### src/rtl/uart_debug_cmd_if.sv
// rtl/uart_debug_cmd_if.sv - uart rx/tx byte handshake between the uart and the debug command engine
interface uart_debug_cmd_if;
  logic       received;
  logic [7:0] rx_byte;
  logic       is_transmitting;
  logic       transmit;
  logic [7:0] tx_byte;

  // uart side: delivers received bytes, accepts bytes to send
  modport master (
    output received,
    output rx_byte,
    output is_transmitting,
    input  transmit,
    input  tx_byte
  );

  // command engine side
  modport slave (
    input  received,
    input  rx_byte,
    input  is_transmitting,
    output transmit,
    output tx_byte
  );
endinterface

### src/rtl/uart_debug_cmd.sv
// rtl/uart_debug_cmd.sv - uart byte-protocol debug command engine (optional inter-byte timeout: UART_DEBUG_CMD_TIMEOUT_EN)
module uart_debug_cmd #(
  parameter int NUM_PROBES     = 4,
  parameter int NUM_REGS       = 4,
  parameter int TIMEOUT_CYCLES = 120000
) (
  input  logic                    iCE_CLK,
  input  logic                    rst_n,
  uart_debug_cmd_if.slave         uart,
  input  logic [8*NUM_PROBES-1:0] probe_in,
  output logic [8*NUM_REGS-1:0]   ctrl_out,
  output logic                    busy,
  output logic                    cmd_error
);

  localparam logic [7:0] OP_PING  = 8'h50;
  localparam logic [7:0] OP_READ  = 8'h52;
  localparam logic [7:0] OP_CTRL  = 8'h43;
  localparam logic [7:0] OP_WRITE = 8'h57;
  localparam logic [7:0] RSP_PONG = 8'h4B;
  localparam logic [7:0] RSP_ACK  = 8'h06;
  localparam logic [7:0] RSP_NAK  = 8'h15;

  typedef enum logic [2:0] {
    S_IDLE, S_GET_ADDR, S_GET_DATA, S_EXEC, S_SEND, S_WAIT_TX
  } state_t;

  state_t                        state_q, state_d;
  logic [7:0]                    opcode_q, opcode_d;
  logic [7:0]                    addr_q, addr_d;
  logic [7:0]                    data_q, data_d;
  logic [7:0]                    tx_byte_q, tx_byte_d;
  logic [NUM_REGS-1:0][7:0]      ctrl_q, ctrl_d;
  logic [1:0]                    wait_q, wait_d;
  logic                          err_q, err_d;
  logic                          transmit_c;
  logic [7:0]                    probe_sel, ctrl_sel;
`ifdef UART_DEBUG_CMD_TIMEOUT_EN
  logic [31:0]                   tmo_q, tmo_d;
`endif

  assign uart.transmit = transmit_c;
  assign uart.tx_byte  = tx_byte_q;
  assign ctrl_out      = ctrl_q;
  assign busy          = (state_q != S_IDLE);
  assign cmd_error     = err_q;

  // byte mux for the addressed probe and control register (addr is range-checked separately)
  always_comb begin
    probe_sel = 8'h00;
    ctrl_sel  = 8'h00;
    for (int k = 0; k < NUM_PROBES; k++)
      if (addr_q == 8'(k)) probe_sel = probe_in[8*k +: 8];
    for (int k = 0; k < NUM_REGS; k++)
      if (addr_q == 8'(k)) ctrl_sel = ctrl_q[k];
  end

  // command FSM: byte collection, execution, response hand-off to the uart
  always_comb begin
    state_d    = state_q;
    opcode_d   = opcode_q;
    addr_d     = addr_q;
    data_d     = data_q;
    tx_byte_d  = tx_byte_q;
    ctrl_d     = ctrl_q;
    wait_d     = wait_q;
    err_d      = 1'b0;
    transmit_c = 1'b0;
`ifdef UART_DEBUG_CMD_TIMEOUT_EN
    tmo_d      = '0;
`endif
    case (state_q)
      S_IDLE: begin
        wait_d = 2'd0;
        if (uart.received) begin
          opcode_d = uart.rx_byte;
          if (uart.rx_byte == OP_READ || uart.rx_byte == OP_CTRL || uart.rx_byte == OP_WRITE)
            state_d = S_GET_ADDR;
          else
            state_d = S_EXEC;
        end
      end
      S_GET_ADDR, S_GET_DATA: begin
        if (uart.received) begin
          if (state_q == S_GET_ADDR) begin
            addr_d  = uart.rx_byte;
            state_d = (opcode_q == OP_WRITE) ? S_GET_DATA : S_EXEC;
          end else begin
            data_d  = uart.rx_byte;
            state_d = S_EXEC;
          end
        end
`ifdef UART_DEBUG_CMD_TIMEOUT_EN
        // silence counter; a received byte restarts it, expiry abandons the command silently
        else if (tmo_q == 32'(TIMEOUT_CYCLES - 1)) begin
          state_d = S_IDLE;
          err_d   = 1'b1;
        end else begin
          tmo_d = tmo_q + 32'd1;
        end
`endif
      end
      S_EXEC: begin
        err_d = uart.received;
        case (opcode_q)
          OP_PING:  tx_byte_d = RSP_PONG;
          OP_READ:  tx_byte_d = (int'(addr_q) < NUM_PROBES) ? probe_sel : RSP_NAK;
          OP_CTRL:  tx_byte_d = (int'(addr_q) < NUM_REGS) ? ctrl_sel : RSP_NAK;
          OP_WRITE: begin
            tx_byte_d = (int'(addr_q) < NUM_REGS) ? RSP_ACK : RSP_NAK;
            for (int k = 0; k < NUM_REGS; k++)
              if (addr_q == 8'(k)) ctrl_d[k] = data_q;
          end
          default:  tx_byte_d = RSP_NAK;
        endcase
        if (tx_byte_d == RSP_NAK && opcode_q != OP_READ && opcode_q != OP_CTRL)
          err_d = 1'b1;
        if ((opcode_q == OP_READ && int'(addr_q) >= NUM_PROBES) ||
            (opcode_q == OP_CTRL && int'(addr_q) >= NUM_REGS))
          err_d = 1'b1;
        state_d = S_SEND;
      end
      S_SEND: begin
        err_d = uart.received;
        if (!uart.is_transmitting) begin
          transmit_c = 1'b1;
          wait_d     = 2'd0;
          state_d    = S_WAIT_TX;
        end
      end
      S_WAIT_TX: begin
        // the uart raises is_transmitting a couple of cycles after the pulse, so skip those first
        err_d = uart.received;
        if (wait_q < 2'd2)
          wait_d = wait_q + 2'd1;
        else if (!uart.is_transmitting)
          state_d = S_IDLE;
      end
      default: state_d = S_IDLE;
    endcase
  end

  // state and holding registers
  always_ff @(posedge iCE_CLK or negedge rst_n) begin
    if (!rst_n) begin
      state_q   <= S_IDLE;
      opcode_q  <= 8'h00;
      addr_q    <= 8'h00;
      data_q    <= 8'h00;
      tx_byte_q <= 8'h00;
      ctrl_q    <= '0;
      wait_q    <= 2'd0;
      err_q     <= 1'b0;
    end else begin
      state_q   <= state_d;
      opcode_q  <= opcode_d;
      addr_q    <= addr_d;
      data_q    <= data_d;
      tx_byte_q <= tx_byte_d;
      ctrl_q    <= ctrl_d;
      wait_q    <= wait_d;
      err_q     <= err_d;
    end
  end

`ifdef UART_DEBUG_CMD_TIMEOUT_EN
  // inter-byte timeout counter
  always_ff @(posedge iCE_CLK or negedge rst_n) begin
    if (!rst_n) tmo_q <= '0;
    else        tmo_q <= tmo_d;
  end
`endif

endmodule

### src/flat_wrapper.sv
// flat-port wrapper written by rule: the top's interface ports become plain ports
module uart_debug_cmd_flat 
#(
  parameter int NUM_PROBES     = 4,
  parameter int NUM_REGS       = 4,
  parameter int TIMEOUT_CYCLES = 120000
)
  (iCE_CLK, rst_n, probe_in, ctrl_out, busy, cmd_error, uart_received, uart_rx_byte, uart_is_transmitting, uart_transmit, uart_tx_byte);
  uart_debug_cmd_if uart_i ();
  input  logic iCE_CLK;
  input  logic rst_n;
  input  logic [8*NUM_PROBES-1:0] probe_in;
  output logic [8*NUM_REGS-1:0] ctrl_out;
  output logic busy;
  output logic cmd_error;
  input wire logic [$bits(uart_i.received)-1:0] uart_received;
  input wire logic [$bits(uart_i.rx_byte)-1:0] uart_rx_byte;
  input wire logic [$bits(uart_i.is_transmitting)-1:0] uart_is_transmitting;
  output wire logic [$bits(uart_i.transmit)-1:0] uart_transmit;
  output wire logic [$bits(uart_i.tx_byte)-1:0] uart_tx_byte;
  assign uart_i.received = uart_received;
  assign uart_i.rx_byte = uart_rx_byte;
  assign uart_i.is_transmitting = uart_is_transmitting;
  assign uart_transmit = uart_i.transmit;
  assign uart_tx_byte = uart_i.tx_byte;
  uart_debug_cmd #(.NUM_PROBES(NUM_PROBES), .NUM_REGS(NUM_REGS), .TIMEOUT_CYCLES(TIMEOUT_CYCLES)) u_core (.iCE_CLK(iCE_CLK), .rst_n(rst_n), .uart(uart_i), .probe_in(probe_in), .ctrl_out(ctrl_out), .busy(busy), .cmd_error(cmd_error));
endmodule
### config.mk
export PLATFORM = asap7
export DESIGN_NAME = uart_debug_cmd_flat
export DESIGN_NICKNAME = d
export VERILOG_FILES = /design/src/rtl/uart_debug_cmd_if.sv /design/src/rtl/uart_debug_cmd.sv /design/src/flat_wrapper.sv
export SDC_FILE = /design/constraint.sdc
export NUM_CORES = 1
export LEC_CHECK = 0
export ABC_CLOCK_PERIOD_IN_PS = 210
export BUFFER_PORTS_ARGS = -buffer_cell BUFx2_ASAP7_75t_R
export CORE_ASPECT_RATIO = 0.75
export CORE_MARGIN = 1
export CORE_UTILIZATION = 40
export CORNER = BC
export DETAILED_ROUTE_END_ITERATION = 6
export GPL_ROUTABILITY_DRIVEN = 1
export SLEW_MARGIN = 20
export SYNTH_ARGS = -nofsm -noshare
export SYNTH_HDL_FRONTEND = slang
export SYNTH_SLANG_ARGS = --single-unit
export TNS_END_PERCENT = 20
### constraint.sdc
# times in ps, capacitances in fF
create_clock -name iCE_CLK -period 210 [get_ports iCE_CLK]
set_clock_uncertainty 10 [all_clocks]
set_input_delay 21 -clock iCE_CLK [delete_from_list [all_inputs] [get_ports iCE_CLK]]
set_output_delay 21 -clock iCE_CLK [all_outputs]
set_load 2 [all_outputs]
==> results.yml, run 1 <==
finish:
  final_nets: 695
  antenna-diode-count: 0
  top_library_cells_by_usage_in_the_layout_fill_and_taps_aside: "117 x BUFx2_ASAP7_75t_R, 72 x INVx1_ASAP7_75t_R, 70 x AO21x1_ASAP7_75t_R, 70 x DFFASRHQNx1_ASAP7_75t_R, 70 x TIEHIx1_ASAP7_75t_R"
  area_growth_syn_to_layout_pct: 32.0
  area_occupied_by_multi_input_gates_um2: 27.4
  fill_cells: 802
  finish.cell_count_without_fillers: 732
  final-seq-area_um2: 26.5
  drive_gt1_frac: 0.396
  layout_commonest_cell: "BUFx2_ASAP7_75t_R"
global_route:
  globalRouteOverflowTotal: 0
  number_of_global_route_vias_before_repair: 4592
  gr-usage-m4: 0.0287
  globalRoute.busiestLayer: "M2"
  first_pass_grt_wire_length_mm: 2.43
  gr-usage-m3: 0.183
  pin_count_of_the_biggest_net_entering_global_routing: 71
  gr-usage-m2: 0.238
  global_route.usage.total: 0.0976
worst_setup_path:
  worst_setup_path_end_kind: "flip-flop"
  setup.worst_path.start_class: "flip-flop"
  critPathRequiredTime_ps: 234
  criticalPathCategory: "reg -> reg"
  ff2ff_path_depth: 7
  cp.arrival_ps: 232
  worst-path-max-fanout: 9
power:
  finalPower_mw: 2.02
  clkPwrFrac: 0.176
  power.share.switching: 0.409
  share_comb_of_total_power: 0.510
  internal_mw: 1.19
  power.share.sequential: 0.313
  power_switching_uw: 825
  vdd.ir_drop.worst_mv: 8.44
  cellLeakagePower_nw: 42.5
  pwr_density_cell_nw_per_um2: 26000
yosys:
  synth_seq_area_share: 0.452
  yosys_register_bits: 70
  syn_inst: 430
  synth_ff_type: "DFFASRHQNx1_ASAP7_75t_R"
  yosysWarningCount: 1
  postSynth.asyncResetShare: 1.00
  synth_area_um2: 58.7
  post_synth.cell_area_avg_um2: 0.136
  synth_cell_types: 35
timing:
  grt_setup_unrepaired: "true"
  worstMarginPinSlew_ps: 156
  max_slew_violation_count: 0
  timing.final.crit_share: 0.994
  worst_slack_ps: 1.19
  timing.final.crit_period_ps: 209
  fmax_mhz: 4790
  report.final.setup_viol: 0
  max-slew-margin-rel: 0.512
  final-hold-violation-count: 0
clock_network:
  cts.sink_count: 70
  ctsRootBufferMaster: "BUFx4_ASAP7_75t_R"
  worst_setup_hold_path_clk_slew_ps: 20
  numCtsBuffers: 9
  clock_path_buffers: 2
  tritoncts: "done"
  cts-htree-levels: 3
  clk-insertion-delay-late_ps: 49
floorplan:
  fp.dieArea_um2: 200
  floorplan.initialDensity: 0.410
  top_level_ports: 87
  core-area_um2: 143
  die-width_um: 16.0
  num_rows: 38
  die_y_um: 12.5
drt:
  detailed_route_vias_per_instance: 6.78
  route.antenna.remaining_nets: 0
  routed_wl_mm: 1.58
  post-route-drc-count: 0
  wl_m2_um: 659
  firstDrtPassIters: 4
  starting_drc_count_in_detailed_routing: 119
  wire_per_inst_um: 2.16
  routed-wl-m4_um: 142
  detailroute.wirelength.m3_um: 722
  routed-via-count: 4963
min_path:
  hold_crit_class: "in -> async"
placement:
  place.port_buffers: 86
  finalWeightedCongestion: 0.612
  detailedPlace.worstSlack_ps: -0.691
  placed_cells_incl_taps: 682
  dp_hpwl_mm: 1.21
run_status:
  outcome: "complete, no violations"
run:
  cap_viol_max_count: 0
[power by group through the flow]
| stage | clock network [mW] | registers, mW | logic (mW) |
|---|---|---|---|
| after floorplan | 0 | 0.636 | 0.721 |
| after global placement | 0 | 0.639 | 0.976 |
| after detailed placement | 0 | 0.641 | 0.983 |
| after CTS | 0.362 | 0.629 | 0.999 |
| after global routing | 0.375 | 0.637 | 1.07 |
| final | 0.355 | 0.631 | 1.03 |
[worst paths after layout]
path / startpoint / end / slack [ps]
worst max-delay path: u_core.addr_q[1]$_DFFE_PN0P_ / u_core.uart.tx_byte[4]$_DFFE_PN0P_ / 1
max in group asynchronous: rst_n / u_core.ctrl_out[29]$_DFFE_PN0P_ / 132
worst max register to register: u_core.addr_q[1]$_DFFE_PN0P_ / u_core.uart.tx_byte[4]$_DFFE_PN0P_ / 1
min in group iCE_CLK: uart_rx_byte[5] / u_core.data_q[5]$_DFFE_PN0P_ / 2
worst min register to register: u_core.uart.tx_byte[4]$_DFFE_PN0P_ / u_core.uart.tx_byte[4]$_DFFE_PN0P_ / 29
worst min-delay path: rst_n / u_core.data_q[6]$_DFFE_PN0P_ / 2
[state kept, by name, summed over array words and instances (netlist names)]
name,flops
u_core.addr_q,8
u_core.cmd_error,1
u_core.ctrl_out,32
u_core.data_q,8
u_core.opcode_q,8
u_core.state_q,3
u_core.uart.tx_byte,8
u_core.wait_q,2
[cell usage after synthesis (all sizes together), types with 3 or more instances]
cell	number	area, um^2
AND2	11	0.962
AND3	24	2.10
AND4	8	0.831
AO21	70	6.12
AO221	7	1.02
AO32	13	1.52
AOI21	5	0.583
AOI22	3	0.437
BUF	25	2.08
DFFASRHQN	70	26.5
INV	72	3.15
NAND2	17	1.49
NAND3	4	0.773
NOR2	28	2.45
OA21	41	4.18
OA211	4	0.467
OR3	7	0.612
[final cells by class]
type / count / share of cell area
tie cells: 70 / 0.0395
flip-flops and latches: 70 / 0.343
multi-input cells: 262 / 0.353
clock buffers: 10 / 0.0149
clock inverters: 6 / 0.00678
repair buffers: 166 / 0.174
well taps: 76 / 0.0286
inverters: 72 / 0.0407
[per-stage QoR]
step	hold WS, ps	area [um^2]	util	TNS, ps
4_1_cts	0.454	76.4	0.534	0
6_report	2.21	77.5	0.542	0
3_5_place_dp	28.9	72.6	0.508	-0.691
5_1_grt	0.0705	77.5	0.542	-9.63
2_1_floorplan	-5.90	61.7	-	-11.6
3_3_place_gp	28.6	72.6	0.508	0
[logic make-up after synthesis]
family | after synthesis | share of synthesized area
buffers and inverters | 97 | 0.0892
other | 1 | 0.000746
and+or+nand+nor | 104 | 0.169
xor gates and xnor gates | 2 | 0.00547
AOI/OAI and AO/OA | 156 | 0.284
DFF | 70 | 0.452
[layer usage]
metal | part of all wire | up-vias
M1 | - | 1846
M2 | 0.42 | 2722
M3 | 0.46 | 333
M4 | 0.090 | 62
M5 | 0.035 | 0
M6 | 0 | 0
M7 | 0 | -
[critical path, stage by stage, from the launching register on]
cell and delay (ps):
DFFASRHQNx1_ASAP7_75t_R 53, BUFx3_ASAP7_75t_R 26, AND5x2_ASAP7_75t_R 37, BUFx3_ASAP7_75t_R 17, AO21x1_ASAP7_75t_R 13, AO21x1_ASAP7_75t_R 13, AOI22x1_ASAP7_75t_R 11, AOI22x1_ASAP7_75t_R 13
[what timing repair did]
action	4_1_cts	5_1_grt
resized for setup	5	8
cloned	0	1
pin swaps	2	3
setup buffers	0	3
hold buffers	27	3
endpoints found under the hold margin	104	6
endpoints found under the setup margin	13	16
No activity file was read; power rests on OpenSTA's default activity.
==> run 2, diff against run 1 <==
--- a/config.mk
+++ b/config.mk
@@ -15,2 +15,3 @@
 export GPL_ROUTABILITY_DRIVEN = 1
+export SKIP_CTS_REPAIR_TIMING = 1
 export SLEW_MARGIN = 20
--- a/constraint.sdc
+++ b/constraint.sdc
@@ -5,2 +5,2 @@
 set_output_delay 21 -clock iCE_CLK [all_outputs]
-set_load 2 [all_outputs]
+set_load 1 [all_outputs]
==> results.yml, run 2 (synthesis gave the netlist of run 1 again) <==
clock_network:
  tritoncts: "done"
  clk-insertion-delay-late_ps: 49
  cts-htree-levels: 3
  cts.sink_count: 70
  ctsRootBufferMaster: "BUFx4_ASAP7_75t_R"
  clock_path_buffers: 2
  worst_setup_hold_path_clk_slew_ps: 18
  numCtsBuffers: 9
drt:
  detailroute.wirelength.m3_um: 726
  starting_drc_count_in_detailed_routing: 111
  wl_m2_um: 655
  wire_per_inst_um: 2.17
  routed-wl-m4_um: 145
  detailed_route_vias_per_instance: 6.84
  firstDrtPassIters: 4
  topRoutingLayerUsed: "M5"
  route.antenna.remaining_nets: 0
  post-route-drc-count: 0
  routed_wl_mm: 1.58
  routed-via-count: 4990
timing:
  timing.final.crit_share: 0.990
  timing.final.crit_period_ps: 208
  fmax_mhz: 4810
  finalSetupTns_ps: 0
  max_slew_violation_count: 0
  report.final.setup_viol: 0
  worstMarginPinSlew_ps: 107
  max-slew-margin-rel: 0.665
  hold_ws_ps: 2.81
  final-hold-violation-count: 0
  grt_setup_unrepaired: "true"
floorplan:
  core-area_um2: 143
  fp.dieArea_um2: 200
  top_level_ports: 87
  die-width_um: 16.0
  floorplan.initialDensity: 0.410
  num_rows: 38
  die_y_um: 12.5
worst_setup_path:
  timing.critical_path.cells: "AND4x2 > AND3x4 > BUFx6f > AND3x1 > AO221x1 > AO32x1 > OA22x2"
  worst_r2r_startpoint: "u_core.addr_q[6]$_DFFE_PN0P_"
  endpoint: "u_core.uart.tx_byte[6]$_DFFE_PN0P_"
  critPathRequiredTime_ps: 235
  ff2ff_path_depth: 7
  cp.arrival_ps: 233
  timing.critical_path.depth: 7
  cell_type_group_with_the_largest_total_delay_on_the_critical_path: "simple AND/OR/NAND/NOR gates"
  setup.worst_path.start_class: "flip-flop"
  criticalPathCategory: "reg -> reg"
  critPathSlowestCell: "DFFASRHQNx1_ASAP7_75t_R"
  critPathBufInv: 1
  worst_r2r_endpoint: "u_core.uart.tx_byte[6]$_DFFE_PN0P_"
  worst-path-max-fanout: 10
  biggest_cell_delay_along_the_critical_path_ps: 45
  slack_of_the_worst_reg_to_reg_path_ps: 2
  worst_setup_path_end_kind: "flip-flop"
  crit_start: "u_core.addr_q[6]$_DFFE_PN0P_"
finish:
  flip_flop_count_of_the_largest_register_after_layout: 32
  finish.cell_count_without_fillers: 729
  antenna-diode-count: 0
  top_library_cells_by_usage_in_the_layout_fill_and_taps_aside: "117 x BUFx2_ASAP7_75t_R, 72 x INVx1_ASAP7_75t_R, 70 x AO21x1_ASAP7_75t_R, 70 x DFFASRHQNx1_ASAP7_75t_R, 70 x TIEHIx1_ASAP7_75t_R"
  final_nets: 692
  final_core_util: 0.538
  area_growth_syn_to_layout_pct: 31.1
  final-seq-area_um2: 26.5
  fill_cells: 806
  layout_commonest_cell: "BUFx2_ASAP7_75t_R"
  area_occupied_by_multi_input_gates_um2: 27.3
  drive_gt1_frac: 0.392
global_route:
  pin_count_of_the_biggest_net_entering_global_routing: 71
  global_route.usage.total: 0.0964
  globalRouteOverflowTotal: 0
  first_pass_grt_wire_length_mm: 2.39
  number_of_global_route_vias_before_repair: 4480
min_path:
  hold_crit_class: "in -> reg"
power:
  cellLeakagePower_nw: 41.9
  pwr_density_cell_nw_per_um2: 25800
  finalPower_mw: 1.99
  vdd.ir_drop.worst_mv: 8.37
run_status:
  outcome: "complete, no violations"
placement:
  dp_hpwl_mm: 1.21
  place.port_buffers: 86
  finalWeightedCongestion: 0.612
  placed_cells_incl_taps: 682
run:
  cap_viol_max_count: 0
[run 2: worst reg2reg max path, stage by stage (launching register included)]
cell and delay (ps):
DFFASRHQNx1_ASAP7_75t_R 45, AND4x2_ASAP7_75t_R 32, AND3x4_ASAP7_75t_R 22, BUFx6f_ASAP7_75t_R 16
AND3x1_ASAP7_75t_R 20, AO221x1_ASAP7_75t_R 15, AO32x1_ASAP7_75t_R 19, OA22x2_ASAP7_75t_R 17
[run 2: per-layer routing]
metal	up-vias	track usage
M7	-	0
M6	0	0
M5	0	0.0290
M4	60	0.0275
M3	329	0.182
M2	2761	0.234
M1	1840	-
[run 2: stage by stage]
stage / worst slack, ps / area [um^2]
CTS: -4.36 / 74.3
detailed placement: -0.691 / 72.6
finish: 2.04 / 76.9
floorplan: -3.30 / 61.7
global placement: 0.205 / 72.6
global route: -2.98 / 76.9
[run 2: worst min path at each step]
| stage | start | cells past startpoint | to |
|---|---|---|---|
| finish | uart_rx_byte[7] | 4 | u_core.opcode_q[7]$_DFFE_PN0P_ |
| global route | uart_rx_byte[2] | 5 | u_core.addr_q[2]$_DFFE_PN0P_ |
| CTS | uart_rx_byte[5] | 2 | u_core.opcode_q[5]$_DFFE_PN0P_ |
| detailed placement | u_core.uart.tx_byte[4]$_DFFE_PN0P_ | 1 | u_core.uart.tx_byte[4]$_DFFE_PN0P_ |
| global placement | u_core.uart.tx_byte[4]$_DFFE_PN0P_ | 1 | u_core.uart.tx_byte[4]$_DFFE_PN0P_ |
| floorplan | rst_n | 0 | u_core.addr_q[0]$_DFFE_PN0P_ |
[run 2: power breakdown]
group	internal [mW]	total (mW)	switching [mW]
Sequential	0.545	0.630	0.0849
Clock	0.153	0.355	0.203
Combinational	0.478	1.00	0.523
Total	1.17	1.99	0.811
[run 2: area by class of cell]
type,count,area share
Inverter,72,0.0409
Clock buffer,10,0.0150
Clock inverter,6,0.00682
Timing Repair Buffer,163,0.169
Sequential cell,70,0.345
Multi-Input combinational cell,262,0.354
Tie cell,70,0.0398
Tap cell,76,0.0288
==> run 3, diff against run 2 <==
Settings changed: ABC_CLOCK_PERIOD_IN_PS 210 to 180.
Clock period 210 ps to 180 ps, I/O delays scaled along.
==> results.yml, run 3 (synthesis gave the netlist of run 1 again) <==
run_status:
  failed_checks: "setup timing"
  outcome: "finished, violations left"
drt:
  post-route-drc-count: 0
  wire_per_inst_um: 2.13
  firstDrtPassIters: 4
  route.antenna.remaining_nets: 0
  starting_drc_count_in_detailed_routing: 115
  routed-via-count: 5166
  routed-wl-m4_um: 197
  detailed_route_vias_per_instance: 6.72
  detailroute.wirelength.m3_um: 727
  routed_wl_mm: 1.64
  wl_m2_um: 653
power:
  vdd.ir_drop.worst_mv: 11.0
  cellLeakagePower_nw: 46.7
  pwr_density_cell_nw_per_um2: 31100
worst_setup_path:
  cp.arrival_ps: 234
  setup.worst_path.start_class: "flip-flop"
  critPathSlowestCell: "DFFASRHQNx1_ASAP7_75t_R"
  critPathBufInv: 1
  criticalPathCategory: "reg -> reg"
  cell_type_group_with_the_largest_total_delay_on_the_critical_path: "simple AND/OR/NAND/NOR gates"
  worst_setup_path_end_kind: "flip-flop"
  worst-path-max-fanout: 6
  biggest_cell_delay_along_the_critical_path_ps: 45
  critPathRequiredTime_ps: 203
  slack_of_the_worst_reg_to_reg_path_ps: -31
  timing.critical_path.cells: "AND4x2 > AND5x2 > BUFx3 > OA21x2 > AO211x2 > AO32x1"
global_route:
  number_of_global_route_vias_before_repair: 4644
  globalRouteOverflowTotal: 0
  pin_count_of_the_biggest_net_entering_global_routing: 30
  global_route.usage.total: 0.0981
  first_pass_grt_wire_length_mm: 2.43
timing:
  grt_setup_unrepaired: "true"
  worstMarginPinSlew_ps: 80.2
  report.final.setup_viol: 44
  max-slew-margin-rel: 0.749
  fmax_mhz: 4740
  worst_slack_ps: -30.8
  max_slew_violation_count: 0
  final-hold-violation-count: 0
  finalSetupTns_ps: -903
  timing.final.crit_period_ps: 211
  timing.final.crit_share: 1.17
clock_network:
  tritoncts: "done"
  numCtsBuffers: 9
  clock_path_buffers: 2
  ctsRootBufferMaster: "BUFx4_ASAP7_75t_R"
  cts.sink_count: 70
  worst_setup_hold_path_clk_slew_ps: 17
  clk-insertion-delay-late_ps: 49
  cts-htree-levels: 3
floorplan:
  top_level_ports: 87
  core-area_um2: 143
  floorplan.initialDensity: 0.410
  die_y_um: 12.5
  die-width_um: 16.0
  fp.dieArea_um2: 200
  num_rows: 38
placement:
  dp_hpwl_mm: 1.26
  place.port_buffers: 86
  finalWeightedCongestion: 0.642
  detailed_place.area_um2: 75.5
min_path:
  hold_crit_class: "in -> reg"
finish:
  stdcell_area_um2: 81.5
  area_growth_syn_to_layout_pct: 38.8
  final_nets: 732
  final-seq-area_um2: 26.5
  fill_cells: 827
  flip_flop_count_of_the_largest_register_after_layout: 32
  drive_gt1_frac: 0.434
  area_occupied_by_multi_input_gates_um2: 27.6
  antenna-diode-count: 0
  final_core_util: 0.570
  layout_commonest_cell: "BUFx2_ASAP7_75t_R"
  top_library_cells_by_usage_in_the_layout_fill_and_taps_aside: "123 x BUFx2_ASAP7_75t_R, 72 x INVx1_ASAP7_75t_R, 70 x AO21x1_ASAP7_75t_R, 70 x DFFASRHQNx1_ASAP7_75t_R, 70 x TIEHIx1_ASAP7_75t_R"
run:
  cap_viol_max_count: 0
## run 3: changes by cell type in the layout (fill, tap and decap cells not counted), moves of 3 or more
cell and change:
BUFx6f_ASAP7_75t_R +10, BUFx2_ASAP7_75t_R +6, BUFx3_ASAP7_75t_R +23, AND4x1_ASAP7_75t_R -3, AND3x4_ASAP7_75t_R +3, AND4x2_ASAP7_75t_R +3
## run 3: through the flow
step                total power [mW]  hold slack [ps]  instances  setup WS, ps
finish                          2.53             2.37        769         -30.8
floorplan                       1.58            -8.90        499         -33.3
detailed placement              2.01             21.5        711         -28.2
CTS                             2.46            -30.9        727         -32.1
global placement                2.00             21.0        711         -27.7
global route                    2.61            0.402        769         -32.5
## run 3: metal layers
metal	share of wire	GRT usage	up-vias
M1	-	-	1920
M2	0.40	0.239	2802
M3	0.44	0.184	387
M4	0.12	0.0310	57
M5	0.034	0.0273	0
M6	0	0	0
M7	0	0	-
## run 3: worst reg2reg max path, stage by stage, from the launching register on
cell                     delay [ps]
DFFASRHQNx1_ASAP7_75t_R          45
AND4x2_ASAP7_75t_R               33
AND5x2_ASAP7_75t_R               39
BUFx3_ASAP7_75t_R                19
OA21x2_ASAP7_75t_R               16
AO211x2_ASAP7_75t_R              17
AO32x1_ASAP7_75t_R               18
## run 3: where the power goes
part | switching [mW] | internal [mW] | leakage, nW
clock | 0.219 | 0.231 | 1.52
sequential | 0.101 | 0.636 | 7.53
combinational | 0.653 | 0.690 | 37.6
total | 0.973 | 1.56 | 46.7
## run 3: final timing paths
check / startpoint / to / cells after the start
worst min-delay path: uart_rx_byte[3] / u_core.opcode_q[3]$_DFFE_PN0P_ / 4
worst max-delay path: u_core.addr_q[6]$_DFFE_PN0P_ / u_core.uart.tx_byte[5]$_DFFE_PN0P_ / 6
min in group asynchronous: rst_n / u_core.ctrl_out[9]$_DFFE_PN0P_ / 5
worst max register to register: u_core.addr_q[6]$_DFFE_PN0P_ / u_core.uart.tx_byte[5]$_DFFE_PN0P_ / 6
worst min register to register: u_core.uart.tx_byte[0]$_DFFE_PN0P_ / u_core.uart.tx_byte[0]$_DFFE_PN0P_ / 1
max in group asynchronous: rst_n / u_core.uart.tx_byte[1]$_DFFE_PN0P_ / 5
## run 3: final cells by class
cell class | instances | area share
flip-flops and latches | 70 | 0.326
well taps | 76 | 0.0272
clock buffers | 12 | 0.0192
multi-input cells | 262 | 0.338
tie cells | 70 | 0.0376
repair buffers | 203 | 0.209
inverters | 72 | 0.0387
clock inverters | 4 | 0.00394
